==> src/rtl/delay_sched_pkg.sv <==
// Shared definitions for the pulse delay scheduler.
// Holds parameter defaults, the FSM state type and the minimum delay.
package delay_sched_pkg;

    localparam int DELAY_W_DEF = 16;
    localparam int DEPTH_DEF   = 8;
    localparam int MIN_DELAY   = 1;

    typedef enum logic {
        ST_IDLE,
        ST_RUN
    } state_e;

endpackage

==> src/rtl/due_fifo.sv <==
// Synchronous FIFO of due timestamps for the delay scheduler.
// A push into a full FIFO is accepted only with a same-cycle pop.
module due_fifo #(
    parameter int WIDTH = 16,
    parameter int DEPTH = 8,
    parameter int CNT_W = $clog2(DEPTH) + 1
) (
    input  logic             clk,
    input  logic             rst_n,
    input  logic             push,
    input  logic             pop,
    input  logic [WIDTH-1:0] din,
    output logic [WIDTH-1:0] head,
    output logic             full,
    output logic             empty,
    output logic [CNT_W-1:0] count
);

    localparam int AW = $clog2(DEPTH);

    logic [WIDTH-1:0] mem_q [DEPTH];
    logic [WIDTH-1:0] mem_d [DEPTH];
    logic [AW-1:0]    wr_ptr_q, wr_ptr_d;
    logic [AW-1:0]    rd_ptr_q, rd_ptr_d;
    logic [CNT_W-1:0] count_q, count_d;
    logic             do_push;
    logic             do_pop;

    assign full    = (count_q == CNT_W'(DEPTH));
    assign empty   = (count_q == '0);
    assign count   = count_q;
    assign head    = mem_q[rd_ptr_q];
    assign do_pop  = pop && !empty;
    assign do_push = push && (!full || do_pop);

    always_comb begin
        mem_d    = mem_q;
        wr_ptr_d = wr_ptr_q;
        rd_ptr_d = rd_ptr_q;
        count_d  = count_q;
        if (do_push) begin
            mem_d[wr_ptr_q] = din;
            wr_ptr_d        = wr_ptr_q + AW'(1);
        end
        if (do_pop) begin
            rd_ptr_d = rd_ptr_q + AW'(1);
        end
        count_d = count_q + CNT_W'(do_push) - CNT_W'(do_pop);
    end

    always_ff @(posedge clk or negedge rst_n) begin
        if (!rst_n) begin
            for (int i = 0; i < DEPTH; i++) begin
                mem_q[i] <= '0;
            end
            wr_ptr_q <= '0;
            rd_ptr_q <= '0;
            count_q  <= '0;
        end else begin
            mem_q    <= mem_d;
            wr_ptr_q <= wr_ptr_d;
            rd_ptr_q <= rd_ptr_d;
            count_q  <= count_d;
        end
    end

endmodule

==> src/rtl/pulse_delay_scheduler.sv <==
// Replays each sampled-high cycle of sig exactly D cycles later,
// with up to DEPTH events in flight, timestamped against a wrapping counter.
module pulse_delay_scheduler
    import delay_sched_pkg::*;
#(
    parameter int DELAY_W = DELAY_W_DEF,
    parameter int DEPTH   = DEPTH_DEF,
    parameter int CNT_W   = $clog2(DEPTH) + 1
) (
    input  logic               clk,
    input  logic               rst_n,
    input  logic               sig,
    input  logic [DELAY_W-1:0] delay_cfg,
    input  logic               cfg_we,
    input  logic               err_clr,
    output logic               delayed_sig,
    output logic               busy,
    output logic [CNT_W-1:0]   pending,
    output logic               overflow,
    output logic               cfg_err
);

    logic [DELAY_W-1:0] now_q, now_d;
    logic [DELAY_W-1:0] delay_q, delay_d;
    logic               dly_q, dly_d;
    logic               ovf_q, ovf_d;
    logic               cerr_q, cerr_d;
    state_e             state_q, state_d;

    logic [DELAY_W-1:0] head;
    logic               full;
    logic               empty;
    logic [CNT_W-1:0]   count;
    logic               push;
    logic               pop;
    logic               idle_q;

    // Due times are unique and monotonic, so equality with now is wrap-safe.
    assign pop    = !empty && (head == now_q);
    assign push   = sig && (!full || pop);
    assign idle_q = (count == '0);

    due_fifo #(
        .WIDTH (DELAY_W),
        .DEPTH (DEPTH),
        .CNT_W (CNT_W)
    ) u_fifo (
        .clk   (clk),
        .rst_n (rst_n),
        .push  (push),
        .pop   (pop),
        .din   (now_q + delay_q),
        .head  (head),
        .full  (full),
        .empty (empty),
        .count (count)
    );

    always_comb begin
        now_d   = now_q + DELAY_W'(1);
        delay_d = delay_q;
        dly_d   = pop;
        ovf_d   = (sig && full && !pop) || (ovf_q && !err_clr);
        cerr_d  = (cfg_we && !idle_q) || (cerr_q && !err_clr);
        state_d = state_q;
        if (cfg_we && idle_q) begin
            delay_d = (delay_cfg == '0) ? DELAY_W'(MIN_DELAY) : delay_cfg;
        end
        unique case (state_q)
            ST_IDLE: if (push) state_d = ST_RUN;
            ST_RUN: begin
                if (pop && !push && count == CNT_W'(1)) begin
                    state_d = ST_IDLE;
                end
            end
            default: state_d = ST_IDLE;
        endcase
    end

    always_ff @(posedge clk or negedge rst_n) begin
        if (!rst_n) begin
            now_q   <= '0;
            delay_q <= DELAY_W'(MIN_DELAY);
            dly_q   <= 1'b0;
            ovf_q   <= 1'b0;
            cerr_q  <= 1'b0;
            state_q <= ST_IDLE;
        end else begin
            now_q   <= now_d;
            delay_q <= delay_d;
            dly_q   <= dly_d;
            ovf_q   <= ovf_d;
            cerr_q  <= cerr_d;
            state_q <= state_d;
        end
    end

    assign delayed_sig = dly_q;
    assign busy        = (state_q == ST_RUN);
    assign pending     = count;
    assign overflow    = ovf_q;
    assign cfg_err     = cerr_q;

endmodule

==> config.mk <==
export PLATFORM = ihp-sg13g2
export DESIGN_NAME = pulse_delay_scheduler
export DESIGN_NICKNAME = d
export VERILOG_FILES = /design/src/rtl/delay_sched_pkg.sv /design/src/rtl/due_fifo.sv /design/src/rtl/pulse_delay_scheduler.sv
export SDC_FILE = /design/constraint.sdc
export NUM_CORES = 1
export LEC_CHECK = 0
export BUFFER_PORTS_ARGS = -buffer_cell sg13g2_buf_1
export CAP_MARGIN = 10
export CORE_UTILIZATION = 50
export CTS_BUF_LIST = sg13g2_buf_2 sg13g2_buf_4 sg13g2_buf_8
export CTS_CLUSTER_SIZE = 5
export DETAILED_ROUTE_END_ITERATION = 10
export PLACE_DENSITY = 0.72
export SYNTH_ARGS = -nofsm -noshare
export SYNTH_HDL_FRONTEND = slang
export SYNTH_HIERARCHICAL = 1
export SYNTH_SLANG_ARGS = --single-unit
==> constraint.sdc <==
create_clock -name clk -period 3.2 [get_ports clk]
set_input_delay 0.32 -clock clk [delete_from_list [all_inputs] [get_ports clk]]
set_output_delay 0.32 -clock clk [all_outputs]
set_load 0.01 [all_outputs]
* After elaboration in Yosys (flattened, before gate mapping)
Index checks and enable logic that the tools add are counted.
Storage, ports and cells: bits in registers 174, word-level logic and storage cells 66
Cells by class: add/subtract/negate cells 6, order comparisons 3, equal/unequal tests 3, mux-type cells 10, bitwise logic cells 3, reductions and logical operators 24
Operators by type and width (number):
- $bwmux W128 | 1
- $mux W16 | 4
- $bmux W16 S3 | 1
- $demux W16 S3 | 1
- $add A16 B1 Y16 const B | 1
- $add A16 B16 Y16 | 1
- $eq A16 B16 Y1 | 1
- $logic_not A16 Y1 | 1
- $logic_and A1 B1 Y1 | 13
- $ge A4 B4 Y1 const B | 2
- $not A3 Y4 | 2
- $add A3 B1 Y3 const B | 2
- $logic_not A1 Y1 | 5
- $add A4 B1 Y4 | 1
- $eq A4 B1 Y1 const B | 1
- $eq A4 B4 Y1 const B | 1
- $logic_not A4 Y1 | 1
- $logic_or A1 B1 Y1 | 4
- $lt A4 B1 Y1 const B | 1
- $sub A4 B1 Y4 | 1
- $mux W1 | 2
- $pmux W1 S2 | 1
- $not A1 Y1 | 1

* Logic depth before layout (Yosys ltp)
Gate-level depths: netlist of the first run.
depth in word-level cells 13, depth in mapped cells 17

* Hierarchy
The synthesis of the first run kept the hierarchy.
By module, submodules not included:
- due_fifo | instances 1, cells each 419, area an instance 11953.2 sq um, sequential area each 6760.5 sq um
- pulse_delay_scheduler | instances 1, cells each 267, area an instance 4388.9 sq um, sequential area each 1763.6 sq um

* Worst setup path after synthesis of the first run
Ideal clock, no wire load.
path kind flip-flop to flip-flop, start point reg u_fifo.rd_ptr_q[0], end point reg u_fifo/mem_q[101] in the netlist's numbering, arrival 2.502 ns, slack 0.576 ns, cell stages (with the launch flop) 17, path buffers 5, cells stage by stage dfrbpq_1 > buf_2 > buf_2 > mux4_1 > mux2_1 > xor2_1 > nor4_1 > nand4_1 > nor3_1 > nand2b_1 > and2_1 > buf_2 > nor2b_1 > and4_1 > buf_4 > buf_4 > mux2_1
On the way: longest elaborated chain between the ends 9, elaborated cells between the ends (all ways) 11, classes of those cells eq/ne: 1; mux: 3; bitwise: 1; reduce/logical: 6
Ends and longest elaborated chain:
- start: declaration | RTL line due_fifo.sv:24 | logic [AW-1:0] rd_ptr_q, rd_ptr_d;
- start signal: assignment | RTL line due_fifo.sv:62 | rd_ptr_q <= rd_ptr_d;
- $not A3 Y4 (not written as such) | RTL line due_fifo.sv:32 | assign head = mem_q[rd_ptr_q];
- $bmux W16 S3 | RTL line due_fifo.sv:32
- $mux W16 (not written as such) (2 in a row) | RTL line due_fifo.sv:32
- named net head[8] | RTL line pulse_delay_scheduler.sv:30 | logic [DELAY_W-1:0] head;
- $eq A16 B16 Y1 | RTL line pulse_delay_scheduler.sv:39 | assign pop = !empty && (head == now_q);
- $logic_and A1 B1 Y1 | RTL line pulse_delay_scheduler.sv:39
- named net dly_d | RTL line pulse_delay_scheduler.sv:25 | logic dly_q, dly_d;
- $logic_or A1 B1 Y1 | RTL line pulse_delay_scheduler.sv:40 | assign push = sig && (!full || pop);
- $logic_and A1 B1 Y1 | RTL line pulse_delay_scheduler.sv:40
- named net push | RTL line pulse_delay_scheduler.sv:34 | logic push;
- $logic_and A1 B1 Y1 | RTL line due_fifo.sv:34 | assign do_push = push && (!full || do_pop);
- end signal: assignment | RTL line due_fifo.sv:60 | mem_q <= mem_d;
- end: declaration | RTL line due_fifo.sv:21 | logic [WIDTH-1:0] mem_q [DEPTH];
The timed path passes the listed nets, and every way through them passes these cells. The select of a mux whose other input is x is not followed. A chain may end at the register's enable or synchronous reset.

* Worst setup path in the final report of the first run
start point reg u_fifo.rd_ptr_q[0], end point reg u_fifo/mem_q[11] in the netlist's numbering
The elaborated chain is that of the path after synthesis.

==> results of run 1 <==
==> worst max-delay path: cells and delay by family, from the launching register on <==
family,cells,cell delay (ns)
mux,3,0.65
flops,1,0.21
xor+xnor,1,0.11
simple gates,7,1.16
buf+inv,3,0.70
==> layout by cell type, fill, tap and decap left out, types with 4 or more instances in the layout <==
cell type / Yosys / routed
nor4_1: 11 / 11
o21ai_1: 21 / 21
nand3_1: 14 / 14
or2_1: 4 / 4
nor2_1: 24 / 24
xnor2_1: 38 / 38
nand4_1: 5 / 5
nor3_1: 13 / 13
mux4_1: 32 / 32
dfrbpq_1: 174 / 174
inv_1: 16 / 30
mux2_2: 32 / 32
buf_8: 6 / 52
buf_2: 7 / 8
mux2_1: 127 / 127
buf_4: 9 / 4
nand2b_1: 7 / 7
nor2b_1: 7 / 7
a21oi_1: 14 / 14
nand2_1: 18 / 18
a22oi_1: 4 / 4
xor2_1: 28 / 28
and2_1: 7 / 7
buf_1: 28 / 83
a21o_1: 5 / 5
and4_1: 4 / 4
==> power breakdown <==
| part | internal, mW | switching (mW) |
|---|---|---|
| registers | 4.22 | 0.413 |
| logic | 1.26 | 0.979 |
| clock network | 1.13 | 0.652 |
==> layout make-up <==
| cell class | count | area (um2) | area share [%] |
|---|---|---|---|
| inverters | 16 | 87.1 | 0.496 |
| flip-flops and latches | 174 | 8520 | 48.5 |
| repair buffers | 98 | 804 | 4.58 |
| clock inverters | 14 | 76.2 | 0.434 |
| multi-input cells | 440 | 6920 | 39.4 |
| clock buffers | 49 | 1160 | 6.58 |
==> sequential cells by signal, summed over array words and instances, names as in the netlist <==
| name | flops |
|---|---|
| u_fifo/mem_q | 128 |
| u_fifo/rd_ptr_q | 3 |
| cfg_err | 1 |
| delay_q | 16 |
| delayed_sig | 1 |
| u_fifo/count | 4 |
| now_q | 16 |
| u_fifo/wr_ptr_q | 3 |
| busy | 1 |
| overflow | 1 |
==> path summary, 6_finish.rpt <==
path / slack [ns] / endpoint / startpoint
worst max register to register: 0.25 / u_fifo/mem_q[11] / u_fifo/rd_ptr_q[0]
worst min-delay path: 0.20 / cfg_err / cfg_we
worst max-delay path: 0.25 / u_fifo/mem_q[11] / u_fifo/rd_ptr_q[0]
min in group asynchronous: 0.37 / u_fifo/mem_q[13] / rst_n
max in group asynchronous: 1.93 / delay_q[7] / rst_n
worst min register to register: 0.30 / cfg_err / cfg_err
==> stage by stage <==
stage | cells | setup WS, ns | total power [mW] | hold WS, ns | util [%]
2_1_floorplan | 686 | 0.576 | 6.39 | 0.281 | -
3_3_place_gp | 728 | 0.307 | 6.78 | 0.277 | 50.9
3_5_place_dp | 728 | 0.275 | 6.87 | 0.287 | 50.9
4_1_cts | 791 | 0.248 | 8.67 | 0.182 | 54.8
5_1_grt | 791 | 0.000220 | 9.02 | 0.183 | 54.8
6_report | 791 | 0.252 | 8.66 | 0.202 | 54.8
==> kinds of logic after synthesis <==
| logic type | share of synthesized area, % |
|---|---|
| multiplexers | 25.5 |
| flip-flops | 52.2 |
| AND/OR/NAND/NOR | 8.15 |
| buffers and inverters | 5.50 |
| XOR/XNOR | 5.86 |
| AO/OA/AOI/OAI | 2.86 |
==> per-layer routing <==
layer	vias to the layer above	routed length (um)	global-route usage (%)
Metal1	2820	-	-
Metal2	2760	14900	20.3
Metal3	110	12400	12.9
Metal4	0	586	0.123
Metal5	-	0	0
==> flow_metrics.tcl, run 1 <==
set metrics [dict create \
    rows 47 \
    final_area_mm2 0.0176 \
    required_ns 3.38 \
    post_cts_resized 0 \
    htree_levels 5 \
    critPathArrivalTime_ns 3.13 \
    nNetsFinal 800 \
    synth_seq_area_share_pct 52.2 \
    start_kind "flip-flop" \
    fmax_mhz 339 \
    insertion_delay_ns 0.31 \
    ys_warn_count 4 \
    tightestPinTransition_ns 0.626 \
    vias 5690 \
    antenna_found_initial 0 \
    yosysMostFrequentCell "dfrbpq_1" \
    cts_setup_buffers 0 \
    hold_buffers 0 \
    track_usage_pct 8.16 \
    wirelength_um 27900 \
    vdd_drop_max_uv 4610 \
    grt_max_degree 17 \
    status "finished with violations" \
    placed_area_mm2 0.0163 \
    grt_pass1_vias 6146 \
    ys_ff_latch 174 \
    reg2regPathDepth 14 \
    syn_area_per_cell_um2 23.8 \
    crit_fanout 8 \
    power_density_mw_per_mm2 493 \
    maxSlewViolCount 0 \
    violations "fanout limit" \
    synthTopCellsByCount "174 x dfrbpq_1, 127 x mux2_1, 38 x xnor2_1" \
    drt-vias-per-instance 7.19 \
    gp_congestion 0.438 \
    antenna_cells 0 \
    yosys-top-cells-area "dfrbpq_1 52%, mux2_1 14%, mux4_1 7.5%" \
    core-area_mm2 0.0321 \
    first_pass_iters 4 \
    die-area_mm2 0.0466 \
    cts_sinks 174 \
    cp_slowest_stage_delay_ns 0.30 \
    cts_inserted_buffers 49 \
    path_class "reg2reg" \
    pin_count 29 \
    synth_top_area_share_pct 52.2 \
    dr.first_iter.drc_count 281 \
    worstSetupEndpointType "flip-flop" \
    rsz0062_at_grt "no" \
    min_period_ns 2.95 \
    synth_ff_type "dfrbpq_1" \
    synth_cell_types 40 \
    ant_nets 0 \
    root_buffer "buf_8" \
    wl_per_cell_um 35.3 \
    drv_fanout 1 \
    drc 0 \
    maxCapViolCount 0 \
    netlist_instances 686 \
    cts_max_path_buffers 3 \
    clkTransAtPathRegs_ns 0.03 \
    grt_pass1_wl_um 43700 \
    crit_chain "buf_2 -> buf_1 -> mux4_1 -> mux2_1 -> xor2_1 -> nor4_1 -> nand4_1 -> nor3_1 -> nand2b_1 -> and2_1 -> nand3_1 -> nor3_1 -> buf_1 -> mux2_1" \
    hpwl_um 20500 \
    start_util_pct 51.0 \
    die_w_um 216 \
    grt.overflow.total 0 \
    setup_tns_ns 0 \
    port-buffer-count 28 \
    nWellTaps 0 \
    fillCellCount 1603 \
    tritoncts "done" \
    slew_headroom_pct 75.0 \
    period_share_pct 92.1 \
    synth_nets 707 \
    cp_slowest_cell "buf_1" \
    setup-violations-final 0 \
    syn_area_mm2 0.0163 \
    fin_worst_skew_ns 0.00857 \
    drive_above_1_share_pct 14.0 \
    areaGrowthSynthToFinish_pct 7.49 \
    p_leak_nw 1040 \
    die_y_um 216 \
    hold-path-cell-count 3 \
    hold_viol 0 \
    hold_class "in2reg" \
    synth_top_cell_by_area "dfrbpq_1" \
]
Note: power is estimated with default switching activity, not from simulation.
==> run 2, diff against run 1 <==
- CORE_UTILIZATION: 50 -> 41
- PLACE_DENSITY: 0.72 -> 0.61
==> flow_metrics.tcl, run 2 (synthesis results as in run 1) <==
set metrics [dict create \
    p_leak_nw 1480 \
    htree_levels 5 \
    min_period_ns 2.94 \
    fin_worst_skew_ns 0.00665 \
    hold_buffers 0 \
    crit_fanout 8 \
    setup-violations-final 0 \
    drv_fanout 1 \
    grt_pass1_wl_um 44600 \
    largest_reg_flops 128 \
    drive_above_1_share_pct 13.8 \
    worstSetupEndpointType "flip-flop" \
    top_register "u_fifo/mem_q" \
    violations "fanout limit" \
    antenna_found_initial 0 \
    route.metal3.wl_um 13500 \
    required_ns 3.38 \
    cp_slowest_cell "buf_1" \
    start_util_pct 41.7 \
    track_usage_pct 7.09 \
    drt-vias-per-instance 7.05 \
    multi_input_area_mm2 0.00692 \
    metal2_length_um 14700 \
    maxCapViolCount 0 \
    antenna_cells 0 \
    dr.first_iter.drc_count 329 \
    tritoncts "done" \
    metal4_length_um 555 \
    power_density_mw_per_mm2 493 \
    grt_util_metal3_pct 11.8 \
    pin_count 29 \
    wl_per_cell_um 36.2 \
    nWellTaps 0 \
    cts_sinks 174 \
    critPathTopFamily "simple AND/OR/NAND/NOR gates" \
    period_share_pct 92.0 \
    cts_setup_buffers 0 \
    cts_inserted_buffers 49 \
    layout_common_cells "174 x dfrbpq_1, 127 x mux2_1, 89 x buf_1" \
    hpwl_um 21100 \
    fmax_mhz 340 \
    final_util_pct 44.9 \
    rsz0062_at_grt "no" \
    ff_latch_area_mm2 0.00852 \
    rows 52 \
    grt_pass1_vias 6027 \
    critPathArrivalTime_ns 3.12 \
    die_y_um 235 \
    hold_viol 0 \
    vias 5614 \
    crit_chain "buf_1 -> buf_1 -> mux4_1 -> mux2_1 -> xor2_1 -> nor4_1 -> nand4_1 -> nor3_1 -> nand2b_1 -> and2_1 -> nor2b_1 -> nand4_1 -> buf_1 -> mux2_1" \
    layout.cells.most_common "dfrbpq_1" \
    post_cts_resized 0 \
    finalWorstSetupSlack_ns 0.256 \
    metal4_usage_pct 0.0712 \
    fin_cells 796 \
    cpMostUsedCell "buf_1" \
    core-area_mm2 0.0392 \
    busiest_layer "Metal2" \
    ant_nets 0 \
    root_buffer "buf_8" \
    slew_headroom_pct 75.5 \
    gp_congestion 0.444 \
    nNetsFinal 805 \
    hold_class "in2reg" \
    vdd_drop_max_uv 5620 \
    cp_slowest_stage_delay_ns 0.30 \
    insertion_delay_ns 0.31 \
    maxSlewViolCount 0 \
    pre_cts_slack_ns 0.271 \
    worst-path-buf-inv 3 \
    cts_max_path_buffers 3 \
    fillCellCount 2179 \
    grt_max_degree 17 \
    areaGrowthSynthToFinish_pct 7.46 \
    clkTransAtPathRegs_ns 0.03 \
    port-buffer-count 28 \
    path_class "reg2reg" \
    status "finished with violations" \
    tightestPinTransition_ns 0.613 \
    wirelength_um 28800 \
    metal2_usage_pct 17.0 \
    setup_tns_ns 0 \
    first_pass_iters 4 \
    drc 0 \
    start_kind "flip-flop" \
    grt.overflow.total 0 \
    reg_top3 "u_fifo/mem_q (128), delay_q (16), now_q (16)" \
    dp_cells 733 \
    die-area_mm2 0.0551 \
    die_w_um 235 \
]
## run 2: cell types whose count changed in the layout (fill, tap and decap cells not counted), sizes merged
| cell | before | now |
|---|---|---|
| buf | 147 | 152 |
## run 2: metal layers
layer   vias up  share of wire [%]
Metal5        -                  0
Metal4        0                1.9
Metal3       91                 47
Metal2     2696                 51
Metal1     2827                  -
## run 2: cell type report
type / count / area share, %
Sequential cell: 174 / 48.5
Timing Repair Buffer: 103 / 4.55
Inverter: 16 / 0.496
Multi-Input combinational cell: 440 / 39.4
Clock inverter: 14 / 0.434
Clock buffer: 49 / 6.58
## run 2: worst paths after layout
| path | start | endpoint | slack [ns] | depth (start not counted) |
|---|---|---|---|---|
| max in group asynchronous | rst_n | u_fifo/mem_q[20] | 1.93 | 4 |
| worst min-delay path | cfg_we | cfg_err | 0.21 | 3 |
| worst max register to register | u_fifo/rd_ptr_q[1] | u_fifo/mem_q[43] | 0.26 | 14 |
| min in group asynchronous | rst_n | u_fifo/mem_q[63] | 0.38 | 1 |
| worst max-delay path | u_fifo/rd_ptr_q[1] | u_fifo/mem_q[43] | 0.26 | 14 |
| worst min register to register | u_fifo/wr_ptr_q[0] | u_fifo/wr_ptr_q[0] | 0.29 | 1 |
## run 2: where the power goes
| part | internal [mW] | switching (mW) | total [mW] |
|---|---|---|---|
| registers | 4.22 | 0.406 | 4.63 |
| clock network | 1.13 | 0.647 | 1.78 |
| logic | 1.25 | 0.991 | 2.25 |
## run 2: metrics by stage
| stage | hold slack, ns | total power, mW | area, um2 |
|---|---|---|---|
| final | 0.209 | 8.66 | 17600 |
| after global routing | 0.189 | 9.05 | 17600 |
| after CTS | 0.186 | 8.70 | 17600 |
| after detailed placement | 0.282 | 6.90 | 16300 |
| after global placement | 0.273 | 6.82 | 16300 |
| after floorplan | 0.281 | 6.39 | 16300 |
## run 2: worst register-to-register path: stages, from the launching register on
cell and delay, ns:
dfrbpq_1 0.27, buf_1 0.24, buf_1 0.18, mux4_1 0.16, mux2_1 0.18, xor2_1 0.12
nor4_1 0.18, nand4_1 0.14, nor3_1 0.14, nand2b_1 0.13, and2_1 0.15, nor2b_1 0.18
nand4_1 0.26, buf_1 0.30, mux2_1 0.20
==> run 3, diff against run 2 <==
- BUFFER_PORTS_ARGS: -buffer_cell sg13g2_buf_1 -> -buffer_cell sg13g2_buf_4
==> flow_metrics.tcl, run 3 (synthesis results as in run 1) <==
set metrics [dict create \
    rsz0062_at_grt "no" \
    slew_headroom_pct 74.9 \
    antenna_cells 0 \
    fmax_mhz 344 \
    fin_worst_skew_ns 0.00795 \
    areaGrowthSynthToFinish_pct 8.73 \
    tritoncts "done" \
    pin_count 29 \
    drive_above_1_share_pct 17.8 \
    reg_top3 "u_fifo/mem_q (128), delay_q (16), now_q (16)" \
    drv_fanout 1 \
    rows 52 \
    largest_reg_flops 128 \
    layout.cells.most_common "dfrbpq_1" \
    insertion_delay_ns 0.31 \
    hold_buffers 0 \
    violations "fanout limit" \
    die_y_um 235 \
    setup-violations-final 0 \
    drt-vias-per-instance 7.12 \
    critPathArrivalTime_ns 3.09 \
    vdd_drop_max_uv 5670 \
    p_leak_nw 1470 \
    first_pass_iters 5 \
    min_period_ns 2.91 \
    start_kind "flip-flop" \
    cts_sinks 174 \
    crit_chain "buf_1 -> mux4_1 -> mux2_1 -> xor2_1 -> nor4_1 -> nand4_1 -> nor3_1 -> nand2b_1 -> and2_1 -> nor2b_1 -> inv_1 -> or4_1 -> buf_4 -> mux2_1" \
    required_ns 3.38 \
    cpMostUsedCell "mux2_1" \
    track_usage_pct 7.11 \
    clkTransAtPathRegs_ns 0.03 \
    dr.first_iter.drc_count 318 \
    die-area_mm2 0.0551 \
    antenna_found_initial 0 \
    port-buffer-count 28 \
    nWellTaps 0 \
    htree_levels 5 \
    root_buffer "buf_8" \
    grt_pass1_wl_um 44600 \
    drc 0 \
    maxSlewViolCount 0 \
    cp_slowest_cell "or4_1" \
    vias 5667 \
    path_class "reg2reg" \
    grt_pass1_vias 6162 \
    worstSetupEndpointType "flip-flop" \
    die_w_um 235 \
    status "finished with violations" \
    hold_class "in2reg" \
    nNetsFinal 805 \
    wirelength_um 28800 \
    grt.overflow.total 0 \
    gp_congestion 0.443 \
    layout_common_cells "174 x dfrbpq_1, 127 x mux2_1, 57 x buf_1" \
    grt_max_degree 17 \
    top_register "u_fifo/mem_q" \
    cts_max_path_buffers 3 \
    crit_fanout 7 \
    final_util_pct 45.4 \
    cts_inserted_buffers 49 \
    start_util_pct 41.7 \
    maxCapViolCount 0 \
    cp_slowest_stage_delay_ns 0.36 \
    setup_tns_ns 0 \
    tightestPinTransition_ns 0.628 \
    period_share_pct 90.9 \
    hold_viol 0 \
    fillCellCount 2175 \
    core-area_mm2 0.0392 \
    wl_per_cell_um 36.2 \
    power_density_mw_per_mm2 490 \
    ant_nets 0 \
    hpwl_um 21400 \
]
-- run 3: changes by cell type in the layout (fill, tap and decap cells not counted) --
cell | previous run | this run
buf_4 | 2 | 32
buf_2 | 11 | 14
buf_1 | 89 | 57
buf_8 | 50 | 49
-- run 3: critical path: cells and delay by family (launching register included) --
family,cells,cell delay (ns)
xor+xnor,1,0.10
buf+inv,3,0.52
flops,1,0.25
mux,3,0.57
simple gates,7,1.33
-- run 3: final timing paths --
check	slack, ns	depth (start not counted)	startpoint	to
worst max-delay path	0.29	14	u_fifo/rd_ptr_q[0]	u_fifo/mem_q[56]
worst min-delay path	0.20	3	cfg_we	cfg_err
worst max register to register	0.29	14	u_fifo/rd_ptr_q[0]	u_fifo/mem_q[56]
worst min register to register	0.30	2	cfg_err	cfg_err
max in group asynchronous	1.96	5	rst_n	u_fifo/mem_q[37]
min in group asynchronous	0.23	1	rst_n	u_fifo/mem_q[62]
-- run 3: routing by layer --
layer	track usage [%]	routed length, um	up-vias
Metal5	0	3	-
Metal4	0.530	863	2
Metal3	12.3	13800	104
Metal2	16.0	14100	2721
Metal1	-	-	2840
-- run 3: metrics by stage --
step / instances / hold WS [ns] / setup WS [ns] / power [mW] / cell area, um2
floorplan: 686 / 0.281 / 0.576 / 6.39 / 16300
global placement: 732 / 0.280 / 0.238 / 6.86 / 16500
detailed placement: 732 / 0.290 / 0.219 / 6.94 / 16500
CTS: 795 / 0.174 / 0.205 / 8.74 / 17800
global route: 796 / 0.172 / 0.00783 / 9.08 / 17800
finish: 796 / 0.198 / 0.290 / 8.70 / 17800
-- run 3: where the power goes --
part	internal (mW)	switching [mW]
clock	1.13	0.654
sequential	4.22	0.411
combinational	1.28	0.997
-- run 3: area by class of cell --
cell class / count / area (um2) / share of cell area [%]
clock buffer: 49 / 1160 / 6.50
clock inverter: 14 / 76.2 / 0.429
inverter: 16 / 87.1 / 0.490
multi-input combinational: 440 / 6920 / 38.9
sequential: 174 / 8520 / 48.0
timing repair buffer: 103 / 1010 / 5.66
-- run 3: what timing repair did --
action,4_1_cts,5_1_grt
gates resized for setup,0,0
setup endpoints to repair,0,16
setup buffers,0,1
